==> config.mk <==
export PLATFORM = asap7
export DESIGN_NAME = mux_scan_nto1
export DESIGN_NICKNAME = d
export VERILOG_FILES = /design/src/rtl/mux_pkg.sv /design/src/rtl/mux_nto1_comb.sv /design/src/rtl/mux_scan_nto1.sv
export SDC_FILE = /design/constraint.sdc
export NUM_CORES = 1
export LEC_CHECK = 0
export ABC_AREA = 1
export BUFFER_PORTS_ARGS = -buffer_cell BUFx2_ASAP7_75t_R
export CAP_MARGIN = 40
export CORE_ASPECT_RATIO = 2
export CORE_MARGIN = 0.5
export CORE_UTILIZATION = 32
export CORNER = TC
export CTS_BUF_LIST = BUFx16f_ASAP7_75t_R
export DETAILED_ROUTE_END_ITERATION = 8
export GPL_TIMING_DRIVEN = 0
export SYNTH_ARGS = -nofsm -noshare
export SYNTH_HDL_FRONTEND = slang
export SYNTH_SLANG_ARGS = --single-unit
==> constraint.sdc <==
# times in ps, capacitances in fF
create_clock -name clk -period 880 [get_ports clk]
set_clock_uncertainty 5 [all_clocks]
set_input_delay 176 -clock clk [delete_from_list [all_inputs] [get_ports clk]]
set_output_delay 176 -clock clk [all_outputs]
set_load 2 [all_outputs]
==> src/rtl/mux_pkg.sv <==
// Shared types and helpers for the scanning N:1 multiplexer.
// Used by mux_nto1_comb and mux_scan_nto1.
package mux_pkg;

    typedef enum logic [1:0] {
        IDLE  = 2'd0,
        DWELL = 2'd1,
        HOLD  = 2'd2
    } scan_state_t;

    localparam logic MODE_STATIC = 1'b0;
    localparam logic MODE_SCAN   = 1'b1;

    // Channel-index width; a two-channel mux still needs one select bit.
    function automatic int f_ch_w(input int n_ch);
        return (n_ch <= 2) ? 1 : $clog2(n_ch);
    endfunction

endpackage

==> src/rtl/mux_nto1_comb.sv <==
// Combinational N:1 word selector.
// A select at or above N_CH yields all-zero data.
module mux_nto1_comb
    import mux_pkg::*;
#(
    parameter  int N_CH   = 16,
    parameter  int DATA_W = 8,
    localparam int SEL_W  = f_ch_w(N_CH)
) (
    input  logic [N_CH*DATA_W-1:0] in_data,
    input  logic [SEL_W-1:0]       sel,
    output logic [DATA_W-1:0]      out_data
);

    always_comb begin
        out_data = '0;
        for (int k = 0; k < N_CH; k++) begin
            if (sel == SEL_W'(k)) begin
                out_data = in_data[k*DATA_W +: DATA_W];
            end
        end
    end

endmodule

==> src/rtl/mux_scan_nto1.sv <==
// N-channel registered mux with valid/ready output and an autonomous channel scan.
// Optional MUX_SCAN_MASK_EN adds ch_mask to restrict the scan to selected channels.
//
// state | meaning
// IDLE  | static mux (mode=0) or waiting for start (mode=1)
// DWELL | counting dwell cycles before capturing channel ch_ptr
// HOLD  | captured word presented, waiting for out_ready
module mux_scan_nto1
    import mux_pkg::*;
#(
    parameter  int N_CH    = 16,
    parameter  int DATA_W  = 8,
    parameter  int DWELL_W = 8,
    localparam int CH_W    = f_ch_w(N_CH)
) (
    input  logic                     clk,
    input  logic                     rst_n,
    input  logic [N_CH*DATA_W-1:0]   in_data,
    input  logic                     mode,
    input  logic [CH_W-1:0]          sel,
    input  logic [DWELL_W-1:0]       dwell,
    input  logic                     start,
    output logic [DATA_W-1:0]        out_data,
    output logic [CH_W-1:0]          out_ch,
    output logic                     out_valid,
    input  logic                     out_ready,
    output logic                     busy,
    output logic                     done
`ifdef MUX_SCAN_MASK_EN
    ,
    input  logic [N_CH-1:0]          ch_mask
`endif
);

    scan_state_t         r_state, w_state_nxt;
    logic [CH_W-1:0]     r_ch_ptr, w_ch_ptr_nxt;
    logic [DWELL_W-1:0]  r_dwell_cnt, w_dwell_nxt;
    logic [DATA_W-1:0]   r_out_data, w_data_nxt;
    logic [CH_W-1:0]     r_out_ch, w_och_nxt;
    logic                r_out_valid, w_valid_nxt;
    logic                r_busy, w_busy_nxt;
    logic                r_done, w_done_nxt;
    logic [N_CH-1:0]     r_mask, w_mask_nxt;

    logic [N_CH-1:0]     w_mask_in;
    logic [CH_W-1:0]     w_mux_sel;
    logic [DATA_W-1:0]   w_mux_data;
    logic                w_slot_free;
    logic                w_first_ok, w_next_ok;
    logic [CH_W-1:0]     w_first_ch, w_next_ch;

`ifdef MUX_SCAN_MASK_EN
    assign w_mask_in = ch_mask;
`else
    assign w_mask_in = '1;
`endif

    assign w_mux_sel   = (r_state == IDLE) ? sel : r_ch_ptr;
    assign w_slot_free = !r_out_valid || out_ready;

    mux_nto1_comb #(
        .N_CH   (N_CH),
        .DATA_W (DATA_W)
    ) u_mux (
        .in_data  (in_data),
        .sel      (w_mux_sel),
        .out_data (w_mux_data)
    );

    // First channel comes from the live mask; successors from the mask frozen at start.
    always_comb begin
        w_first_ok = 1'b0;
        w_first_ch = '0;
        w_next_ok  = 1'b0;
        w_next_ch  = '0;
        for (int k = N_CH - 1; k >= 0; k--) begin
            if (w_mask_in[k]) begin
                w_first_ok = 1'b1;
                w_first_ch = CH_W'(k);
            end
            if (r_mask[k] && (CH_W'(k) > r_ch_ptr)) begin
                w_next_ok = 1'b1;
                w_next_ch = CH_W'(k);
            end
        end
    end

    always_comb begin
        w_state_nxt  = r_state;
        w_ch_ptr_nxt = r_ch_ptr;
        w_dwell_nxt  = r_dwell_cnt;
        w_data_nxt   = r_out_data;
        w_och_nxt    = r_out_ch;
        w_valid_nxt  = r_out_valid;
        w_busy_nxt   = r_busy;
        w_done_nxt   = 1'b0;
        w_mask_nxt   = r_mask;
        case (r_state)
            IDLE: begin
                if (mode == MODE_STATIC) begin
                    if (w_slot_free) begin
                        w_data_nxt  = w_mux_data;
                        w_och_nxt   = sel;
                        w_valid_nxt = 1'b1;
                    end
                end else begin
                    if (r_out_valid && out_ready) begin
                        w_valid_nxt = 1'b0;
                    end
                    if (start && w_slot_free && w_first_ok) begin
                        w_state_nxt  = DWELL;
                        w_ch_ptr_nxt = w_first_ch;
                        w_dwell_nxt  = dwell;
                        w_busy_nxt   = 1'b1;
                        w_mask_nxt   = w_mask_in;
                    end
                end
            end
            DWELL: begin
                if (r_dwell_cnt == '0) begin
                    w_data_nxt  = w_mux_data;
                    w_och_nxt   = r_ch_ptr;
                    w_valid_nxt = 1'b1;
                    w_state_nxt = HOLD;
                end else begin
                    w_dwell_nxt = r_dwell_cnt - DWELL_W'(1);
                end
            end
            HOLD: begin
                if (r_out_valid && out_ready) begin
                    w_valid_nxt = 1'b0;
                    if (w_next_ok) begin
                        w_ch_ptr_nxt = w_next_ch;
                        w_dwell_nxt  = dwell;
                        w_state_nxt  = DWELL;
                    end else begin
                        w_busy_nxt  = 1'b0;
                        w_done_nxt  = 1'b1;
                        w_state_nxt = IDLE;
                    end
                end
            end
            default: begin
                w_state_nxt = IDLE;
            end
        endcase
    end

    always_ff @(posedge clk or negedge rst_n) begin
        if (!rst_n) begin
            r_state     <= IDLE;
            r_ch_ptr    <= '0;
            r_dwell_cnt <= '0;
            r_out_data  <= '0;
            r_out_ch    <= '0;
            r_out_valid <= 1'b0;
            r_busy      <= 1'b0;
            r_done      <= 1'b0;
            r_mask      <= '0;
        end else begin
            r_state     <= w_state_nxt;
            r_ch_ptr    <= w_ch_ptr_nxt;
            r_dwell_cnt <= w_dwell_nxt;
            r_out_data  <= w_data_nxt;
            r_out_ch    <= w_och_nxt;
            r_out_valid <= w_valid_nxt;
            r_busy      <= w_busy_nxt;
            r_done      <= w_done_nxt;
            r_mask      <= w_mask_nxt;
        end
    end

    assign out_data  = r_out_data;
    assign out_ch    = r_out_ch;
    assign out_valid = r_out_valid;
    assign busy      = r_busy;
    assign done      = r_done;

endmodule
==> results of run 1 <==
flip-flops by register name, summed over array words and instances (netlist names):
| signal | cells |
|---|---|
| out_data | 8 |
| r_mask | 1 |
| busy | 1 |
| r_state | 2 |
| r_dwell_cnt | 8 |
| out_valid | 1 |
| done | 1 |
| out_ch | 4 |
| r_ch_ptr | 4 |
cells in the final DEF, fill, tap and decap left out, drive strengths merged:
cell	count
NOR3	8
OA21	19
AOI211	7
AO221	1
AOI21	29
AND3	15
AO32	9
AO22	1
AND2	20
DFFASRHQN	30
INV	60
AO21	39
AOI22	3
NAND3	36
OAI22	2
TIEHI	30
NOR2	56
XNOR2	1
OR4	1
OR3	4
AND5	1
AND4	3
OA211	7
OAI21	23
BUF	180
NAND2	45
per-stage QoR:
step | setup WS (ps) | area (sq um) | power (mW) | std cells
2_1_floorplan | 477 | 53.6 | 0.324 | 463
6_report | 460 | 70.9 | 0.437 | 762
3_3_place_gp | 416 | 69.1 | 0.378 | 754
3_5_place_dp | 414 | 69.1 | 0.381 | 754
4_1_cts | 459 | 70.9 | 0.441 | 762
5_1_grt | 446 | 70.9 | 0.456 | 762
cells in the mapped netlist, drive strengths merged, types with 8 or more instances:
cell	number	area (sq um)
AND3	15	1.31
BUF	16	2.00
NAND2	45	4.17
OA21	19	1.94
OAI21	23	2.68
AND2	20	1.92
NAND3	36	5.77
AO21	39	3.41
DFFASRHQN	30	11.4
NOR3	8	1.28
NOR2	56	5.37
INV	57	2.58
AOI21	29	3.38
AO32	9	1.05
where the power goes:
| group | internal (mW) | total (mW) | switching (mW) |
|---|---|---|---|
| Sequential | 0.0635 | 0.0776 | 0.0140 |
| Combinational | 0.122 | 0.300 | 0.178 |
| Clock | 0.0402 | 0.0598 | 0.0196 |
layer usage:
layer | global-route usage (%) | part of all wire, % | vias to the layer above
M1 | - | - | 1841
M2 | 16.6 | 29 | 2407
M3 | 21.4 | 55 | 265
M4 | 1.59 | 9.0 | 97
M5 | 3.89 | 6.4 | 0
M6 | 0 | 0 | 0
M7 | 0 | 0 | -
cell families (layout without fill, tap and decap cells):
group / Yosys count / after routing / share of synthesized area, %
flops: 30 / 30 / 21.7
compound gates: 140 / 140 / 29.6
buf+inv: 73 / 240 / 8.74
xor+xnor: 1 / 1 / 0.306
other cells: 1 / 30 / 0.0835
simple gates: 189 / 189 / 39.5
final timing paths:
check | endpoint | slack [ps]
max | out_data[4] | 460
min | out_ch[1] | 53
max reg2reg | out_data[4] | 504
min reg2reg | out_ch[1] | 53
max in group asynchronous | r_dwell_cnt[0] | 686
min in group asynchronous | out_ch[0] | 153
layout make-up:
cell class / count / area, sq um / share of cell area (%)
plain buffers: 16 / 2.00 / 2.82
clock buffers: 5 / 1.60 / 2.26
clock inverters: 3 / 0.204 / 0.288
inverters: 57 / 2.58 / 3.64
multi-input cells: 330 / 36.4 / 51.3
flip-flops and latches: 30 / 11.4 / 16.0
well taps: 132 / 3.85 / 5.43
tie cells: 30 / 1.31 / 1.85
repair buffers: 159 / 11.6 / 16.4
==> metrics.csv, run 1 <==
metric,value,unit
largest net degree at the start of global routing,31,
Hold Buf Count CTS,0,
Die Y-Extent,19.1,um
worst skew pair latency,40,ps
"flops & latches, synth",30,
Rows,66,
"Seq/Total Area, Yosys",21.7,%
maxcap violations,0,
distinct cell type count after synthesis,34,
WL final,1.41,mm
startpoint class of the critical path,input port,
worst path bufs/invs,2,
dpl hpwl,1.21,mm
final-report setup violation count,0,
M2 Routed Length,410,um
Reg2Reg Depth,12,
"Reg clk slew, reported paths",10,ps
Tcrit/Tclk final,47.7,%
PwrDens,6170,nW/um^2
R2R Path Start,r_state[1],
stages on the worst setup path,12,
share of cells above drive strength 1,39.4,%
worst path cell trace,BUFx2 -> NAND3x1 -> NAND2x2 -> NOR2x2 -> NAND2x2 -> BUFx6f -> NOR2x1 -> AOI21x1 -> NOR3x1 -> OAI21x1 -> OAI21x1 -> AOI21x1,
CP max-delay cell,NAND2x2,
Iteration-0 DRC Markers,41,
LEAKAGE,56.6,nW
"Async S/R FF share, synth",100,%
vias in the first global route,4772,
gr usage total,9.10,%
Routability Congestion,0.551,
status,"finished, final reports clean",
Syn Inst Count,434,
clock buffer depth,2,
worst hold slack,52.9,ps
IO Pins,160,
Synth Flop Type,DFFASRHQNx1,
Clock Sinks,30,
drt wl/cell,1.84,um
CTS root buf,BUFx16f,
data required time of the critical path,894,ps
Initial Utilization,32.8,%
TritonCTS Buffers,5,
Min-Delay Path Class,reg2reg,
Fin Setup TNS,0,ps
Die Width,10.0,um
"Remaining Overflow, GRT",0,
CP max stage delay,33,ps
Vias,4610,
P&R area growth vs syn,35.4,%
post-CTS sizing,0,
YS warnings,1,
mean post-synth cell area,0.121,sq um
hold_sp,out_ch[1],
Layout Nets,774,
Final Critical Period,420,ps
H-tree depth,2,
Final Max Tran Viols,0,
FMAX,2380,MHz
Worst Hold Depth,1,
top cell family by delay on the critical path,simple AND/OR/NAND/NOR gates,
CP Data Arrival Time,433,ps
Fill cells,903,
vias per std cell,6.05,
core area,160,sq um
Least-Margin Pin Slew,138,ps
Final ANT Viol Nets,0,
RSZ-0062 raised after global routing,no,
final routed DRC violation total,0,
worst rel slew slack,56.8,%
Synth Cell Area,52.4,sq um
CTS tree,built,
CP Capture Type,flip-flop,
first-pass GRT wire length,2.20,mm
worst vdd ir,0.00168,V
crit path max fanout,10,
DRT Pass-1 Iters,3,
Port Buffers,159,
Final Util,44.4,%
M4 WL,126,um
die area,192,sq um
Worst Setup SP,sel[1],
Final Hold Fails,0,
Post-CTS Setup Bufs,0,
WL M3,778,um
ant diodes,0,
class of the most critical setup path,in2reg,
No activity file was read; power rests on OpenSTA's default activity.
==> inputs of run 2 (changes only) <==
Settings changed: ABC_AREA 1 to 0.
Clock period 880 ps to 420 ps, I/O delays scaled along.
==> metrics.csv, run 2 <==
metric,value,unit,change
"commonest non-fill, non-tap cell in the layout",BUFx2,,
final-report setup violation count,0,,unchanged
"Remaining Overflow, GRT",0,,unchanged
DRT Pass-1 Iters,4,,+1
Fin Setup TNS,0,ps,unchanged
synth cell count leaders,"OA21x2, AO21x1, INVx1, DFFASRHQNx1, AND3x1",,
LEAKAGE,65.6,nW,+16%
post-CTS sizing,0,,unchanged
post-route cell area,66.8,sq um,-5.8%
largest cells by area after synthesis,"DFFASRHQNx1, OA21x2, AO32x1",,
distinct cell type count after synthesis,44,,+29%
"Async S/R FF share, synth",100,%,unchanged
IO Pins,160,,unchanged
drt wl/cell,2.13,um,+15%
Final Critical Period,376,ps,
Vias,4875,,+5.7%
"count leader, synth",OA21x2,,
Die Y-Extent,18.4,um,-3.6%
CTS root buf,BUFx16f,,
Least-Margin Pin Slew,138,ps,-0.0720 ps
startpoint class of the critical path,flip-flop,,
"Seq/Total Area, Yosys",23.5,%,+1.8 points
TritonCTS Buffers,5,,unchanged
Initial Utilization,32.5,%,-0.33 points
core area,149,sq um,-6.5%
largest net degree at the start of global routing,31,,unchanged
XOR/XNOR Fraction of Synth Area,0.993,%,+0.69 points
P&R area growth vs syn,37.8,%,
Post-CTS Setup Bufs,0,,unchanged
post-synthesis simple-gate area fraction,20.6,%,-19 points
PwrDens,3270,nW/um^2,-47%
dpl hpwl,1.23,mm,+1.9%
Iteration-0 DRC Markers,140,,+240%
post-placement setup slack,46.2,ps,-367 ps
vias in the first global route,4749,,-0.48%
Layout Nets,722,,-6.7%
class of the most critical setup path,reg2reg,,
worst rel slew slack,56.8,%,about the same
crit path max fanout,10,,unchanged
YS warnings,1,,unchanged
data required time of the critical path,436,ps,-458 ps
Final ANT Viol Nets,0,,unchanged
share of cells above drive strength 1,55.8,%,+16 points
Die Width,9.70,um,-3.4%
Routability Congestion,0.557,,+1.0%
worst vdd ir,0.00249,V,+49%
Synth Cell Area,48.4,sq um,-7.5%
Synth Flop Type,DFFASRHQNx1,,
gr usage total,10.2,%,+1.1 points
first-pass GRT wire length,2.33,mm,+5.9%
maxcap violations,0,,unchanged
CTS tree,built,,
final routed DRC violation total,0,,unchanged
"Reg clk slew, reported paths",10,ps,about the same
FMAX,2660,MHz,
cell taking the most area after synthesis,DFFASRHQNx1,,
WL final,1.50,mm,+6.8%
die area,178,sq um,-6.9%
area share of the largest cell type after synthesis,23.5,%,+1.8 points
CP Capture Type,flip-flop,,
Min-Delay Path Class,reg2reg,,
Tcrit/Tclk final,89.6,%,
Clock Sinks,30,,unchanged
worst skew pair latency,40,ps,about the same
H-tree depth,2,,unchanged
Rows,64,,-3.0%
vias per std cell,6.91,,+14%
"commonest non-fill, non-tap cells in the layout","BUFx2, OA21x2, INVx1, AO21x1",,
Worst Slack Setup Final,43.5,ps,-417 ps
Port Buffers,159,,unchanged
status,"finished, final reports clean",,
Syn Inst Count,382,,-12%
Final Hold Fails,0,,unchanged
"flops & latches, synth",30,,unchanged
dpl cell area,65.0,sq um,-5.8%
Hold Buf Count CTS,0,,unchanged
combinational family with the most area after synthesis,compound AO/OA/AOI/OAI gates,,
ant diodes,0,,unchanged
post-synthesis compound-gate area fraction,47.1,%,+17 points
Final Max Tran Viols,0,,unchanged
RSZ-0062 raised after global routing,no,,
clock buffer depth,2,,unchanged
Adder-Cell Fraction of Synth Area,0,%,unchanged
CP Data Arrival Time,392,ps,-41 ps
mean post-synth cell area,0.127,sq um,+5.1%
[run 2: cell types whose count changed in the layout (fill, tap and decap cells not counted), moves of 15 or more]
| cell | change |
|---|---|
| AO32x1 | +16 |
| AOI21x1 | -17 |
| INVx1 | -19 |
| NAND2x1 | -29 |
| NAND3x1 | -36 |
| NOR2x1 | -43 |
| OA21x2 | +31 |
| OAI21x1 | -15 |
[run 2: critical path, stage by stage (launching register included)]
cell,delay [ps]
DFFASRHQNx1,79
BUFx6f,34
AND4x2,34
AO21x1,38
BUFx2,48
AO32x1,34
AO221x1,23
AOI21x1,12
AO22x1,34
AOI21x1,13
[run 2: final timing paths]
check                      startpoint        endpoint  slack (ps)  cells after the start
min reg2reg                 out_ch[0]       out_ch[0]          53                      1
max in group asynchronous       rst_n     out_data[3]         317                      1
max                        r_state[0]     out_data[3]          44                      9
min in group asynchronous       rst_n  r_dwell_cnt[1]          59                      1
min                         out_ch[0]       out_ch[0]          53                      1
max reg2reg                r_state[0]     out_data[3]          44                      9
[run 2: where the power goes]
| part | total (mW) | switching (mW) | internal, mW |
|---|---|---|---|
| sequential | 0.0567 | 0 | 0.0567 |
| combinational | 0.0386 | 0.0141 | 0.0244 |
| clock | 0.123 | 0.0395 | 0.0835 |
| total | 0.218 | 0.0536 | 0.165 |
[run 2: metal layers]
layer / share of wire, % / routed length, um / GRT usage, % / vias up
M5: 4.2 / 63 / 2.81 / 0
M7: 0 / 0 / 0 / -
M2: 36 / 539 / 23.2 / 2605
M4: 12 / 174 / 3.11 / 68
M6: 0 / 0 / 0 / 0
M1: - / - / - / 1832
M3: 48 / 724 / 20.7 / 370
[run 2: cell families (layout without fill, tap and decap cells)]
kind of cell           count (synthesis)  count (layout)
buffers and inverters                 56             222
AO/OA/AOI/OAI                        191             191
flip-flops                            30              30
AND/OR/NAND/NOR                      101             101
other                                  1              30
XOR/XNOR                               3               3
[run 2: final cells by class]
type | instances | area [sq um]
Tie cell | 30 | 1.31
Sequential cell | 30 | 11.4
Inverter | 32 | 1.40
Buffer | 24 | 2.36
Tap cell | 128 | 3.73
Multi-Input combinational cell | 295 | 33.3
Clock buffer | 5 | 1.60
Clock inverter | 2 | 0.131
Timing Repair Buffer | 159 | 11.6
Fill cell | 889 | 82.5
[run 2: through the flow]
step           power, mW  hold slack (ps)  utilization (%)  instances
2_1_floorplan     0.0691             51.0                -        411
3_3_place_gp      0.0962             52.9             43.6        698
3_5_place_dp      0.0961             54.1             43.6        698
4_1_cts            0.219             54.0             44.7        705
5_1_grt            0.225             56.2             44.7        705
6_report           0.218             52.9             44.7        705
